## src/rtl/axi_read_mux.sv

```systemverilog
// AXI read-path mux: one-hot grant selects a master's AR, registers it
// to the slave, then steers the R burst back to that master until RLAST.
module axi_read_mux #(
  parameter int ADDR_W = 32,
  parameter int DATA_W = 32,
  parameter int ID_W   = 4
) (
  input  logic              ACLK,
  input  logic              ARESET,
  input  logic              m0_rgrnt,
  input  logic              m1_rgrnt,
  input  logic              m2_rgrnt,
  input  logic              m3_rgrnt,
  input  logic [ID_W-1:0]   m0_ARID,
  input  logic [ADDR_W-1:0] m0_ARADDR,
  input  logic [7:0]        m0_ARLEN,
  input  logic [2:0]        m0_ARSIZE,
  input  logic [1:0]        m0_ARBURST,
  input  logic              m0_ARVALID,
  output logic              m0_ARREADY,
  input  logic [ID_W-1:0]   m1_ARID,
  input  logic [ADDR_W-1:0] m1_ARADDR,
  input  logic [7:0]        m1_ARLEN,
  input  logic [2:0]        m1_ARSIZE,
  input  logic [1:0]        m1_ARBURST,
  input  logic              m1_ARVALID,
  output logic              m1_ARREADY,
  input  logic [ID_W-1:0]   m2_ARID,
  input  logic [ADDR_W-1:0] m2_ARADDR,
  input  logic [7:0]        m2_ARLEN,
  input  logic [2:0]        m2_ARSIZE,
  input  logic [1:0]        m2_ARBURST,
  input  logic              m2_ARVALID,
  output logic              m2_ARREADY,
  input  logic [ID_W-1:0]   m3_ARID,
  input  logic [ADDR_W-1:0] m3_ARADDR,
  input  logic [7:0]        m3_ARLEN,
  input  logic [2:0]        m3_ARSIZE,
  input  logic [1:0]        m3_ARBURST,
  input  logic              m3_ARVALID,
  output logic              m3_ARREADY,
  output logic [ID_W-1:0]   m0_RID,
  output logic [DATA_W-1:0] m0_RDATA,
  output logic [1:0]        m0_RRESP,
  output logic              m0_RLAST,
  output logic              m0_RVALID,
  input  logic              m0_RREADY,
  output logic [ID_W-1:0]   m1_RID,
  output logic [DATA_W-1:0] m1_RDATA,
  output logic [1:0]        m1_RRESP,
  output logic              m1_RLAST,
  output logic              m1_RVALID,
  input  logic              m1_RREADY,
  output logic [ID_W-1:0]   m2_RID,
  output logic [DATA_W-1:0] m2_RDATA,
  output logic [1:0]        m2_RRESP,
  output logic              m2_RLAST,
  output logic              m2_RVALID,
  input  logic              m2_RREADY,
  output logic [ID_W-1:0]   m3_RID,
  output logic [DATA_W-1:0] m3_RDATA,
  output logic [1:0]        m3_RRESP,
  output logic              m3_RLAST,
  output logic              m3_RVALID,
  input  logic              m3_RREADY,
  output logic [ID_W-1:0]   s_ARID,
  output logic [ADDR_W-1:0] s_ARADDR,
  output logic [7:0]        s_ARLEN,
  output logic [2:0]        s_ARSIZE,
  output logic [1:0]        s_ARBURST,
  output logic              s_ARVALID,
  input  logic              s_ARREADY,
  input  logic [ID_W-1:0]   s_RID,
  input  logic [DATA_W-1:0] s_RDATA,
  input  logic [1:0]        s_RRESP,
  input  logic              s_RLAST,
  input  logic              s_RVALID,
  output logic              s_RREADY,
  output logic              m_RVALID,
  output logic              m_RLAST,
  output logic              busy,
  output logic              len_err
);

  typedef enum logic [1:0] {
    IDLE = 2'd0,
    ADDR = 2'd1,
    DATA = 2'd2
  } state_t;

  state_t state, state_nx;

  logic [1:0] owner;
  logic [7:0] beat;

  logic [3:0] rgrnt;
  logic [3:0] arvalid;
  logic [3:0] rready;
  logic [3:0] arready;
  logic [3:0] rvalid;

  logic [ID_W-1:0]   arid    [4];
  logic [ADDR_W-1:0] araddr  [4];
  logic [7:0]        arlen   [4];
  logic [2:0]        arsize  [4];
  logic [1:0]        arburst [4];

  logic [1:0] sel;
  logic       sel_vld;
  logic       ar_hs;
  logic       r_hs;
  logic       set_err;

  assign rgrnt   = {m3_rgrnt, m2_rgrnt, m1_rgrnt, m0_rgrnt};
  assign arvalid = {m3_ARVALID, m2_ARVALID, m1_ARVALID, m0_ARVALID};
  assign rready  = {m3_RREADY, m2_RREADY, m1_RREADY, m0_RREADY};

  assign arid[0]    = m0_ARID;
  assign arid[1]    = m1_ARID;
  assign arid[2]    = m2_ARID;
  assign arid[3]    = m3_ARID;
  assign araddr[0]  = m0_ARADDR;
  assign araddr[1]  = m1_ARADDR;
  assign araddr[2]  = m2_ARADDR;
  assign araddr[3]  = m3_ARADDR;
  assign arlen[0]   = m0_ARLEN;
  assign arlen[1]   = m1_ARLEN;
  assign arlen[2]   = m2_ARLEN;
  assign arlen[3]   = m3_ARLEN;
  assign arsize[0]  = m0_ARSIZE;
  assign arsize[1]  = m1_ARSIZE;
  assign arsize[2]  = m2_ARSIZE;
  assign arsize[3]  = m3_ARSIZE;
  assign arburst[0] = m0_ARBURST;
  assign arburst[1] = m1_ARBURST;
  assign arburst[2] = m2_ARBURST;
  assign arburst[3] = m3_ARBURST;

  assign m0_ARREADY = arready[0];
  assign m1_ARREADY = arready[1];
  assign m2_ARREADY = arready[2];
  assign m3_ARREADY = arready[3];
  assign m0_RVALID  = rvalid[0];
  assign m1_RVALID  = rvalid[1];
  assign m2_RVALID  = rvalid[2];
  assign m3_RVALID  = rvalid[3];

  assign m0_RID   = s_RID;
  assign m1_RID   = s_RID;
  assign m2_RID   = s_RID;
  assign m3_RID   = s_RID;
  assign m0_RDATA = s_RDATA;
  assign m1_RDATA = s_RDATA;
  assign m2_RDATA = s_RDATA;
  assign m3_RDATA = s_RDATA;
  assign m0_RRESP = s_RRESP;
  assign m1_RRESP = s_RRESP;
  assign m2_RRESP = s_RRESP;
  assign m3_RRESP = s_RRESP;
  assign m0_RLAST = s_RLAST;
  assign m1_RLAST = s_RLAST;
  assign m2_RLAST = s_RLAST;
  assign m3_RLAST = s_RLAST;

  assign busy = (state != IDLE);

  // lowest-index granted master wins when several grants are high
  always_comb begin
    sel     = 2'd0;
    sel_vld = 1'b1;
    if (rgrnt[0])      sel = 2'd0;
    else if (rgrnt[1]) sel = 2'd1;
    else if (rgrnt[2]) sel = 2'd2;
    else if (rgrnt[3]) sel = 2'd3;
    else               sel_vld = 1'b0;
  end

  // state register
  always_ff @(posedge ACLK or posedge ARESET) begin
    if (ARESET) state <= IDLE;
    else        state <= state_nx;
  end

  // next state, handshake steering and burst-length checking
  always_comb begin
    state_nx  = state;
    arready   = 4'b0000;
    rvalid    = 4'b0000;
    s_ARVALID = 1'b0;
    s_RREADY  = 1'b0;
    m_RVALID  = 1'b0;
    m_RLAST   = 1'b0;
    ar_hs     = 1'b0;
    r_hs      = 1'b0;
    set_err   = 1'b0;
    unique case (state)
      IDLE: begin
        if (sel_vld && !ARESET) begin
          arready[sel] = 1'b1;
          if (arvalid[sel]) begin
            ar_hs    = 1'b1;
            state_nx = ADDR;
          end
        end
      end
      ADDR: begin
        s_ARVALID = 1'b1;
        if (s_ARREADY) state_nx = DATA;
      end
      DATA: begin
        s_RREADY      = rready[owner];
        rvalid[owner] = s_RVALID;
        m_RVALID      = s_RVALID;
        m_RLAST       = s_RLAST;
        if (s_RVALID && rready[owner]) begin
          r_hs = 1'b1;
          if (s_RLAST) begin
            state_nx = IDLE;
            if (beat != s_ARLEN) set_err = 1'b1;
          end else if (beat == s_ARLEN) begin
            set_err = 1'b1;
          end
        end
      end
      default: state_nx = IDLE;
    endcase
  end

  // AR payload capture, owner/beat tracking, sticky length error
  always_ff @(posedge ACLK or posedge ARESET) begin
    if (ARESET) begin
      s_ARID    <= '0;
      s_ARADDR  <= '0;
      s_ARLEN   <= '0;
      s_ARSIZE  <= '0;
      s_ARBURST <= '0;
      owner     <= 2'd0;
      beat      <= 8'd0;
      len_err   <= 1'b0;
    end else begin
      if (ar_hs) begin
        s_ARID    <= arid[sel];
        s_ARADDR  <= araddr[sel];
        s_ARLEN   <= arlen[sel];
        s_ARSIZE  <= arsize[sel];
        s_ARBURST <= arburst[sel];
        owner     <= sel;
        beat      <= 8'd0;
      end else if (r_hs) begin
        beat <= beat + 8'd1;
      end
      if (set_err) len_err <= 1'b1;
    end
  end

endmodule

```

## config.mk

```make
export PLATFORM = asap7
export DESIGN_NAME = axi_read_mux
export DESIGN_NICKNAME = d
export VERILOG_FILES = /design/src/rtl/axi_read_mux.sv
export SDC_FILE = /design/constraint.sdc
export NUM_CORES = 1
export LEC_CHECK = 0
export ABC_AREA = 1
export BUFFER_PORTS_ARGS = -buffer_cell BUFx2_ASAP7_75t_R
export CAP_MARGIN = 20
export CORE_ASPECT_RATIO = 1.75
export CORE_MARGIN = 1
export CORE_UTILIZATION = 44
export CORNER = TC
export DETAILED_ROUTE_END_ITERATION = 7
export GPL_TIMING_DRIVEN = 0
export PLACE_DENSITY = 0.82
export REMOVE_ABC_BUFFERS = 1
export SYNTH_ARGS = -nofsm -noshare
export SYNTH_HDL_FRONTEND = slang
export SYNTH_SLANG_ARGS = --single-unit
```

## constraint.sdc

```tcl
# times in ps, capacitances in fF
create_clock -name ACLK -period 370 [get_ports ACLK]
set_clock_uncertainty 5 [all_clocks]
set_input_delay 0 -clock ACLK [delete_from_list [all_inputs] [get_ports ACLK]]
set_output_delay 0 -clock ACLK [all_outputs]
set_load 0.5 [all_outputs]
```

==> results of run 1 <==
-- worst paths after layout --
path | start | to | slack (ps) | cells past startpoint
worst max-delay path | m0_rgrnt | s_ARADDR[11]$_DFFE_PP0P_ | -7 | 12
worst min-delay path | m3_ARADDR[9] | s_ARADDR[9]$_DFFE_PP0P_ | 4 | 6
worst max register to register | state[0]$_DFFE_PP0P_ | s_ARADDR[2]$_DFFE_PP0P_ | 36 | 10
worst min register to register | s_ARADDR[6]$_DFFE_PP0P_ | s_ARADDR[6]$_DFFE_PP0P_ | 59 | 3
max in group asynchronous | ARESET | s_ARADDR[1]$_DFFE_PP0P_ | 312 | 6
min in group asynchronous | ARESET | owner[0]$_DFFE_PP0P_ | 10 | 6
-- repair_timing --
item | CTS | global route
hold buffers | 224 | 67
gates resized for setup | 7 | 2
pin swaps | 4 | 0
endpoints found under the hold margin | 266 | 35
endpoints found under the setup margin | 60 | 53
cloned | 4 | 1
setup buffers | 6 | 4
-- cells in the final DEF (no fill, tap or decap), drive strengths merged --
| cell type | count |
|---|---|
| BUF | 615 |
| OAI21 | 110 |
| OA21 | 94 |
| OR3 | 89 |
| INV | 81 |
| DFFASRHQN | 62 |
| TIEHI | 62 |
| AOI22 | 46 |
| NAND2 | 34 |
| NOR2 | 26 |
| AOI21 | 12 |
| AND3 | 12 |
| XNOR2 | 8 |
| AND2 | 6 |
| AO21 | 4 |
| NAND3 | 3 |
| XOR2 | 3 |
| NOR3 | 2 |
| AO22 | 1 |
| AND4 | 1 |
-- metal layers --
metal  share of wire  track usage  up-vias
M4              0.19        0.120      333
M6             0.011       0.0183        0
M2              0.22        0.238     4825
M3              0.47        0.334     1008
M5              0.11        0.114       32
M7                 0            0        -
M1                 -            -     3408
-- through the flow --
stage	utilization	TNS (ps)	instances	cell area, sq um
finish	0.646	-66.2	1411	132
CTS	0.619	0	1339	126
global placement	0.499	-55325	1065	102
floorplan	-	-36685	646	77.4
global route	0.646	-79.5	1411	132
detailed placement	0.524	-15999	1089	107
-- power groups by stage --
stage	sequential (mW)	combinational [mW]	clock, mW
6_report	0.337	0.740	0.159
5_1_grt	0.341	0.773	0.167
4_1_cts	0.337	0.709	0.160
3_5_place_dp	0.343	0.619	0
3_3_place_gp	0.342	0.589	0
2_1_floorplan	0.339	0.401	0
-- flip-flops by register name, summed over array words and instances, names as in the netlist --
signal	flops
len_err	1
s_ARLEN	8
owner	2
s_ARBURST	2
state	2
beat	8
s_ARSIZE	3
s_ARADDR	32
s_ARID	4
-- cells in the mapped netlist, drive strengths merged (6+ instances only) --
cell type	n
BUF	214
INV	76
NOR2	23
AND3	12
AOI22	46
NAND2	34
OR3	89
OA21	92
AOI21	12
OAI21	110
DFFASRHQN	62
AND2	6
XNOR2	8
-- cell families after synthesis --
logic type / synth area share
AOI/OAI and AO/OA: 0.340
xor gates and xnor gates: 0.0195
buffers and inverters: 0.212
DFF: 0.259
other: 0.000483
and+or+nand+nor: 0.169
-- area by class of cell --
cell class	instances	area [sq um]
Timing Repair Buffer	604	47.6
Tie cell	62	2.71
Inverter	76	3.38
Clock inverter	5	0.481
Tap cell	140	4.08
Clock buffer	11	1.33
Sequential cell	62	23.5
Fill cell	910	72.4
Multi-Input combinational cell	451	48.7
-- worst register-to-register path, stage delays in order, from the launching register on --
cell and delay (ps):
DFFASRHQNx1 76, NAND2x1 29, NOR2x1 29, INVx1 18, NOR2x1 21, OAI21x1 21, BUFx10 37, BUFx10 34
OAI21x1 18, OAI21x1 10, BUFx2 19
==> out/qor.csv, run 1 <==
stage,metric,value,unit
sta,hold_ws,3.82,ps
placed_design,Final GP Congestion,0.562,
clock_tree,"CTS clk-pin slew, worst paths",23,ps
clock_tree,worst skew pair latency,64,ps
layout,antenna cells,0,
power_and_ir_drop,logic gate share of total power,0.598,
synth,post-synth top area cell,DFFASRHQNx1,
hold_path,Worst Hold Class,in -> reg,
synth,Synth top area share,0.259,
power_and_ir_drop,Net Sw Power,0.507,mW
synth,part of the Yosys area used for sequential elements,0.259,
routing,First DRT Iteration DRCs,159,
sta,Tcrit/Tclk final,1.02,
die,Row Count,70,
clock_tree,CTS Buf Count,9,
global_route,GRT Resource Usage Total,0.165,
sta,Final min period,377,ps
sta,Worst Tran Pin Value,146,ps
setup_path,slowest library cell on the worst path,NOR2x1,
die,Ports,470,
routing,ANT nets after route,0,
setup_path,"slowest stage delay, CP",50,ps
layout,Synth-to-Final Area Change,45.4,%
setup_path,worst path cell trace,BUFx3 -> BUFx16f -> NOR2x1 -> OA21x2 -> INVx3 -> BUFx16f -> AOI21x1 -> OAI21x1 -> BUFx10 -> BUFx10 -> OAI21x1 -> BUFx2,
sta,setup violators final,18,
sta,fmax,2660,MHz
placed_design,dpl hpwl,2760,microns
synth,synth top area cells,"DFFASRHQNx1 26%, BUFx2 16%, OAI21x1 14%",
setup_path,WP data required,410,ps
placed_design,port bufs,279,
synth,synth warn,1,
clock_tree,clock root cell,BUFx4,
sta,relative slew slack,0.543,
layout,layout cell share with drive strength beyond 1,0.583,
power_and_ir_drop,leakage power,105,nW
synth,ys async rst share,1.00,
sta,final hold vios,0,
global_route,vias in the first global route,8969,
routing,DR WL M3,1860,microns
synth,Mapped Cells,799,
power_and_ir_drop,power per cell area,9380,nW/um^2
power_and_ir_drop,Worst VDD drop,0.00637,V
synth,register bit count reported by yosys,62,
routing,routed len/inst,2.78,microns
die,CORE AREA,204,sq um
routing,drc violations,0,
routing,M2 wire length,850,microns
layout,# nets final,1517,
global_route,first-pass GRT wire length,5320,microns
routing,drt first pass iters,7,
status,failing checks,negative setup slack,
job,number of max-cap violations,0,
routing,via count,9606,
synth,Main synth FF type,DFFASRHQNx1,
sta,setup ws final,-6.62,ps
setup_path,Crit path arrival time,417,ps
die,Starting Density,0.444,
synth,Post-Syn Area,90.6,sq um
setup_path,Crit Path Max Fanout,37,
synth,count of cell types in the netlist,24,
placed_design,pre-CTS setup slack,-349,ps
routing,Vias/cell,6.81,
power_and_ir_drop,switching share of power,0.410,
power_and_ir_drop,Int Pwr,0.729,mW
global_route,largest net degree at the start of global routing,38,
clock_tree,CTS tree,done,
die,die height,21.0,microns
routing,M4 wire len,727,microns
power_and_ir_drop,share of total power in sequential cells,0.273,
setup_path,worst path buffer plus inverter count,7,
power_and_ir_drop,clock power share,0.129,
setup_path,Startpoint Class,input port,
setup_path,Crit path max-delay family,buffers and inverters,
die,Die X,12.8,microns
status,status,"complete, but fails checks",
synth,Post-Syn Area per Cell,0.113,sq um
global_route,GRT overflow,0,
routing,final wirelength,3930,microns
setup_path,critical path endpoint category,flip-flop,
setup_path,Setup CP Type,in -> reg,
power_and_ir_drop,Tot Pwr,1.24,mW
sta,max-slew violation count,0,
clock_tree,CTS Buffer Depth,2,
clock_tree,clock sink total,62,
clock_tree,H-tree Lvls,3,
die,die area,270,sq um
Note: power is estimated with default switching activity, not from simulation.
==> run 2: changes to the inputs <==
--- a/config.mk
+++ b/config.mk
@@ -5,7 +5,6 @@
 export SDC_FILE = /design/constraint.sdc
 export NUM_CORES = 1
 export LEC_CHECK = 0
-export ABC_AREA = 1
 export BUFFER_PORTS_ARGS = -buffer_cell BUFx2_ASAP7_75t_R
 export CAP_MARGIN = 20
 export CORE_ASPECT_RATIO = 1.75
@@ -14,7 +13,7 @@
 export CORNER = TC
 export DETAILED_ROUTE_END_ITERATION = 7
 export GPL_TIMING_DRIVEN = 0
-export PLACE_DENSITY = 0.82
+export PLACE_DENSITY = 0.83
 export REMOVE_ABC_BUFFERS = 1
 export SYNTH_ARGS = -nofsm -noshare
 export SYNTH_HDL_FRONTEND = slang
==> run 2 against run 1 <==
The run now ends clean. Worst setup slack improved by 15 ps. Combinational power down 11%. Clock-buffer cell count is 4 higher. Fmax increased by 4.2%. Sequential cell count did not move. Largest cell class unchanged.
==> out/qor.csv, run 2 <==
stage,metric,value,unit
job,number of max-cap violations,0,
global_route,GRT M4 Usage,0.109,
die,Row Count,68,
die,Die X,12.7,microns
setup_path,worst flop-to-flop path startpoint,state[0]$_DFFE_PP0P_,
power_and_ir_drop,Net Sw Power,0.406,mW
setup_path,Startpoint Class,input port,
global_route,M3 Use GR,0.318,
clock_tree,clock sink total,62,
power_and_ir_drop,Int Pwr,0.785,mW
power_and_ir_drop,Tot Pwr,1.19,mW
sta,RSZ-0062 raised after global routing,no,
layout,"commonest non-fill, non-tap cells in the layout","404 x BUFx2, 97 x AND4x1, 64 x AND3x1",
clock_tree,CTS tree,done,
sta,setup violators final,0,
routing,ANT nets after route,0,
layout,Final Core Density,0.575,
placed_design,Final GP Congestion,0.561,
sta,Worst Tran Pin Value,232,ps
clock_tree,CTS Buffer Depth,2,
setup_path,worst path cell trace,BUFx2 -> INVx3 -> AO21x1 -> AND2x4 -> NAND2x2 -> BUFx3 -> OA21x2,
routing,final wirelength,3800,microns
synth,Post-Syn Area per Cell,0.111,sq um
setup_path,Crit path max-delay family,buffers and inverters,
layout,Synth-to-Final Area Change,27.9,%
sta,relative slew slack,0.274,
setup_path,Crit. Startpoint,m0_rgrnt,
layout,layout cell share with drive strength beyond 1,0.555,
synth,register bit count reported by yosys,62,
hold_path,Worst Hold Class,in -> reg,
routing,drc violations,0,
clock_tree,H-tree Lvls,3,
layout,Multi-input gate area,44.2,sq um
global_route,first-pass GRT wire length,5250,microns
sta,Final min period,361,ps
layout,top flop regs,"s_ARADDR: 32 flops, beat: 8 flops, s_ARLEN: 8 flops",
routing,via count,9207,
setup_path,Crit path arrival time,400,ps
status,status,finished clean,
power_and_ir_drop,switching share of power,0.341,
synth,synth warn,1,
setup_path,RR Endpoint,beat[1]$_DFFE_PP0P_,
setup_path,R2R setup slack,14,ps
synth,most instantiated cells after synthesis,"214 x BUFx2, 97 x AND4x1, 64 x AND3x1",
die,Ports,470,
layout,Biggest register,s_ARADDR,
placed_design,dpl hpwl,2630,microns
synth,Post-Syn Area,87.4,sq um
global_route,largest net degree at the start of global routing,65,
clock_tree,"CTS clk-pin slew, worst paths",21,ps
global_route,GRT Resource Usage Total,0.167,
global_route,GRT overflow,0,
global_route,vias in the first global route,8326,
synth,top-count cell post-synth,BUFx2,
power_and_ir_drop,logic gate share of total power,0.554,
routing,routed len/inst,3.20,microns
routing,drt first pass iters,4,
layout,Filler cells,959,
placed_design,port bufs,279,
sta,Final TNS setup,0,ps
setup_path,critical path endpoint category,flip-flop,
power_and_ir_drop,clock power share,0.145,
synth,Mapped Cells,784,
setup_path,WP data required,409,ps
synth,part of the Yosys area used for sequential elements,0.269,
setup_path,Crit Path Max Fanout,57,
global_route,M2 usage,0.270,
synth,synth top area cells,"DFFASRHQNx1 27%, BUFx2 18%, AND4x1 11%",
setup_path,slowest library cell on the worst path,BUFx2,
sta,hold_ws,3.01,ps
die,CORE AREA,194,sq um
layout,"commonest non-fill, non-tap cell in the layout",BUFx2,
power_and_ir_drop,Worst VDD drop,0.00785,V
hold_path,worst hold path cell count,4,
layout,antenna cells,0,
die,Starting Density,0.450,
clock_tree,CTS Buf Count,9,
routing,DR WL M3,1690,microns
setup_path,Worst R2R Path Depth,6,
sta,final hold vios,0,
placed_design,pre-CTS setup slack,-245,ps
layout,register area,23.5,sq um
setup_path,Setup CP Type,in -> reg,
sta,setup ws final,8.63,ps
die,die height,20.6,microns
global_route,GR peak layer,M3,
sta,max-slew violation count,0,
power_and_ir_drop,leakage power,87.0,nW
synth,count of cell types in the netlist,32,
routing,M4 wire len,685,microns
power_and_ir_drop,power per cell area,10700,nW/um^2
synth,Synth top area share,0.269,
power_and_ir_drop,share of total power in sequential cells,0.301,
routing,First DRT Iteration DRCs,212,
layout,# nets final,1297,
layout,max reg flops,32,
routing,M2 wire length,912,microns
clock_tree,worst skew pair latency,62,ps
synth,Main synth FF type,DFFASRHQNx1,
clock_tree,clock root cell,BUFx4,
routing,Vias/cell,7.76,
sta,Tcrit/Tclk final,0.977,
setup_path,worst path buffer plus inverter count,3,
synth,ys async rst share,1.00,
synth,post-synth top area cell,DFFASRHQNx1,
setup_path,"slowest stage delay, CP",96,ps
sta,fmax,2770,MHz
die,die area,261,sq um
hold_path,Hold Path Sink,s_ARADDR[11]$_DFFE_PP0P_,
hold_path,HP Start,m0_ARADDR[11],
==> run 2: routing by layer <==
layer  part of all wire  vias up
M5                 0.12       25
M7              0.00026        -
M6                0.014        8
M4                 0.18      316
M3                 0.44     1181
M2                 0.24     4554
M1                    -     3123
==> run 2: through the flow <==
stage,instances,area (sq um)
finish,1187,112
global route,1187,112
CTS,1160,109
detailed placement,1034,98.7
global placement,1029,96.9
floorplan,614,72.6
==> run 2: repair_timing <==
item | CTS | global route
endpoints found under the setup margin | 60 | 25
pin swaps | 3 | 1
endpoints found under the hold margin | 197 | 78
hold buffers | 101 | 24
cloned | 4 | 0
setup buffers | 5 | 1
resized for setup | 5 | 1
==> run 2: power by group through the flow <==
| stage | registers [mW] | clock network (mW) | logic, mW |
|---|---|---|---|
| floorplan | 0.359 | 0 | 0.384 |
| global placement | 0.363 | 0 | 0.575 |
| detailed placement | 0.364 | 0 | 0.589 |
| CTS | 0.359 | 0.174 | 0.642 |
| global route | 0.363 | 0.181 | 0.683 |
| finish | 0.359 | 0.172 | 0.660 |
==> run 2: worst max-delay path by stage <==
| stage | endpoint | depth (start not counted) | slack (ps) |
|---|---|---|---|
| 6_report | s_ARLEN[6]$_DFFE_PP0P_ | 7 | 9 |
| 5_1_grt | s_ARADDR[4]$_DFFE_PP0P_ | 7 | 6 |
| 3_5_place_dp | s_ARADDR[5]$_DFFE_PP0P_ | 7 | -245 |
| 4_1_cts | beat[5]$_DFFE_PP0P_ | 5 | 7 |
| 2_1_floorplan | beat[1]$_DFFE_PP0P_ | 5 | -132 |
| 3_3_place_gp | s_ARADDR[9]$_DFFE_PP0P_ | 6 | -358 |
==> run 2: tightest hold or removal path, cell delays in order <==
cell     delay (ps)
BUFx2            13
OA211x2          22
OR4x1            15
OA21x2           19
==> run 2: final cells by class <==
class	count	share of cell area
timing repair buffer	417	0.291
sequential	62	0.210
inverter	64	0.0257
multi-input combinational	430	0.395
clock buffer	15	0.0175
tie	62	0.0243
tap	136	0.0355
clock inverter	1	0.000652
==> run 2: cells by family (layout without fill, tap and decap cells) <==
kind of cell    count (synthesis)  count (layout)  share of synthesized area
buf+inv                       295             497                      0.232
simple gates                  242             245                      0.271
compound gates                173             174                      0.207
flops                          62              62                      0.269
xor+xnor                       11              11                     0.0202
other cells                     1              62                   0.000501
==> run 3: changes to the inputs <==
--- a/config.mk
+++ b/config.mk
@@ -5,15 +5,16 @@
 export SDC_FILE = /design/constraint.sdc
 export NUM_CORES = 1
 export LEC_CHECK = 0
+export ABC_AREA = 1
 export BUFFER_PORTS_ARGS = -buffer_cell BUFx2_ASAP7_75t_R
 export CAP_MARGIN = 20
-export CORE_ASPECT_RATIO = 1.75
+export CORE_ASPECT_RATIO = 1.5
 export CORE_MARGIN = 1
 export CORE_UTILIZATION = 44
 export CORNER = TC
 export DETAILED_ROUTE_END_ITERATION = 7
 export GPL_TIMING_DRIVEN = 0
-export PLACE_DENSITY = 0.83
+export PLACE_DENSITY = 0.82
 export REMOVE_ABC_BUFFERS = 1
 export SYNTH_ARGS = -nofsm -noshare
 export SYNTH_HDL_FRONTEND = slang
==> constraint.sdc (replaced) <==
# times in ps, capacitances in fF
create_clock -name ACLK -period 370 [get_ports ACLK]
set_clock_uncertainty 5 [all_clocks]
set_input_delay 0 -clock ACLK [delete_from_list [all_inputs] [get_ports ACLK]]
set_output_delay 0 -clock ACLK [all_outputs]
set_load 1 [all_outputs]
==> run 3 against run 2 <==
Clock-buffer cell count down 1. Fmax up 0.63%. Routed wire length up 3.0%. Non-clock buffer count is 180 higher. Worst setup slack improved by 2.3 ps. Combinational power rose by 16%. Total power is 6.7% higher. Via count rose by 4.2%. Worst hold slack improved by 0.70 ps. Critical endpoint is now s_ARADDR[4]$_DFFE_PP0P_. Largest cell class unchanged.
==> out/qor.csv, run 3 (synthesis results as in run 1) <==
stage,metric,value,unit
status,status,finished clean,
sta,max-slew violation count,0,
die,Row Count,64,
global_route,largest net degree at the start of global routing,39,
power_and_ir_drop,Worst VDD drop,0.00263,V
die,Starting Density,0.450,
global_route,GRT overflow,0,
layout,max reg flops,32,
sta,relative slew slack,0.567,
clock_tree,H-tree Lvls,3,
sta,Tcrit/Tclk final,0.971,
job,number of max-cap violations,0,
routing,M2 wire length,969,microns
sta,setup violators final,0,
placed_design,Final GP Congestion,0.602,
setup_path,critical path endpoint category,flip-flop,
clock_tree,worst skew pair latency,62,ps
placed_design,port bufs,279,
layout,top flop regs,"s_ARADDR: 32 flops, beat: 8 flops, s_ARLEN: 8 flops",
setup_path,WP data required,408,ps
sta,Final TNS setup,0,ps
layout,register area,23.5,sq um
layout,Multi-input gate area,48.9,sq um
power_and_ir_drop,power per cell area,9700,nW/um^2
clock_tree,CTS tree,done,
global_route,first-pass GRT wire length,5360,microns
setup_path,Crit Path Max Fanout,36,
global_route,GRT Resource Usage Total,0.166,
layout,layout cell share with drive strength beyond 1,0.583,
die,die area,269,sq um
routing,ANT nets after route,0,
routing,routed len/inst,2.81,microns
setup_path,Crit path arrival time,397,ps
sta,final hold vios,0,
sta,Final min period,359,ps
routing,drt first pass iters,4,
sta,fmax,2780,MHz
routing,First DRT Iteration DRCs,227,
layout,Filler cells,906,
global_route,vias in the first global route,8772,
clock_tree,clock root cell,BUFx4,
routing,final wirelength,3910,microns
routing,M4 wire len,662,microns
layout,"commonest non-fill, non-tap cells in the layout","564 x BUFx2, 110 x OAI21x1, 94 x OA21x2",
clock_tree,CTS Buf Count,9,
layout,"commonest non-fill, non-tap cell in the layout",BUFx2,
hold_path,Worst Hold Class,in -> reg,
setup_path,R2R setup slack,17,ps
clock_tree,clock sink total,62,
clock_tree,"CTS clk-pin slew, worst paths",21,ps
setup_path,Startpoint Class,input port,
die,CORE AREA,202,sq um
routing,via count,9590,
routing,Vias/cell,6.89,
clock_tree,CTS Buffer Depth,2,
layout,Synth-to-Final Area Change,44.5,%
sta,setup ws final,10.9,ps
placed_design,dpl hpwl,2720,microns
power_and_ir_drop,leakage power,104,nW
layout,antenna cells,0,
die,die height,19.6,microns
placed_design,pre-CTS setup slack,-360,ps
sta,RSZ-0062 raised after global routing,no,
sta,Worst Tran Pin Value,139,ps
layout,Biggest register,s_ARADDR,
routing,drc violations,0,
layout,# nets final,1510,
die,Die X,13.7,microns
die,Ports,470,
routing,DR WL M3,1690,microns
setup_path,Setup CP Type,in -> reg,
## run 3: cell types whose count changed in the layout (fill, tap and decap cells not counted), sizes merged, moves of 46 or more
cell	before	now
AOI22	0	46
OAI21	6	110
BUF	432	611
OA211	49	0
AO21	56	4
OR4	47	0
OR3	8	89
AND4	97	1
AND3	65	12
## run 3: final timing paths
kind | cells past startpoint | startpoint | end
worst max-delay path | 15 | m2_rgrnt | s_ARADDR[4]$_DFFE_PP0P_
worst min-delay path | 6 | m3_ARADDR[3] | s_ARADDR[3]$_DFFE_PP0P_
worst max register to register | 11 | state[0]$_DFFE_PP0P_ | s_ARADDR[11]$_DFFE_PP0P_
worst min register to register | 3 | s_ARADDR[26]$_DFFE_PP0P_ | s_ARADDR[26]$_DFFE_PP0P_
max in group asynchronous | 6 | ARESET | s_ARADDR[4]$_DFFE_PP0P_
min in group asynchronous | 6 | ARESET | s_ARADDR[9]$_DFFE_PP0P_
## run 3: timing repair
| item | 4_1_cts | 5_1_grt |
|---|---|---|
| hold buffers | 222 | 63 |
| pin swaps | 5 | 0 |
| endpoints found under the hold margin | 248 | 33 |
| setup buffers | 7 | 4 |
| gates resized for setup | 9 | 4 |
| gates cloned | 5 | 0 |
| endpoints found under the setup margin | 60 | 56 |
## run 3: per-stage QoR
stage | utilization | std cells | instance area [sq um] | hold slack (ps) | power, mW
3_5_place_dp | 0.528 | 1076 | 107 | -4.92 | 0.976
2_1_floorplan | - | 646 | 77.4 | -5.00 | 0.756
3_3_place_gp | 0.504 | 1053 | 101 | -4.92 | 0.947
4_1_cts | 0.626 | 1325 | 126 | -13.5 | 1.24
5_1_grt | 0.650 | 1391 | 131 | 0.485 | 1.31
6_report | 0.650 | 1391 | 131 | 3.71 | 1.27
## run 3: critical path, stage by stage
cell     delay [ps]
BUFx2            27
INVx2            17
AOI21x1          19
BUFx10           31
BUFx10           30
NOR2x2           14
BUFx12           30
BUFx10           31
NAND2x2          20
AOI21x1          18
OAI21x1          17
BUFx10           31
BUFx6f           26
BUFx10           29
OAI21x1          16
## run 3: final cells by class
cell class,count,share of cell area
Multi-Input combinational cell,451,0.373
Inverter,76,0.0259
Tie cell,62,0.0207
Clock buffer,14,0.0138
Timing Repair Buffer,597,0.358
Sequential cell,62,0.179
Tap cell,128,0.0285
Clock inverter,1,0.000668
## run 3: power breakdown
group | internal [mW] | total [mW] | switching, mW | leakage, nW
logic | 0.358 | 0.764 | 0.407 | 91.6
registers | 0.299 | 0.339 | 0.0400 | 10.1
clock network | 0.0925 | 0.168 | 0.0752 | 2.47
total | 0.749 | 1.27 | 0.522 | 104
## run 3: per-layer routing
metal  vias to the layer above  GRT usage  part of all wire
M4                         334      0.124              0.17
M5                          52      0.115              0.11
M3                         956      0.297              0.43
M7                           -     0.0267             0.020
M2                        4831      0.259              0.25
M6                          24     0.0315             0.019
M1                        3393          -                 -
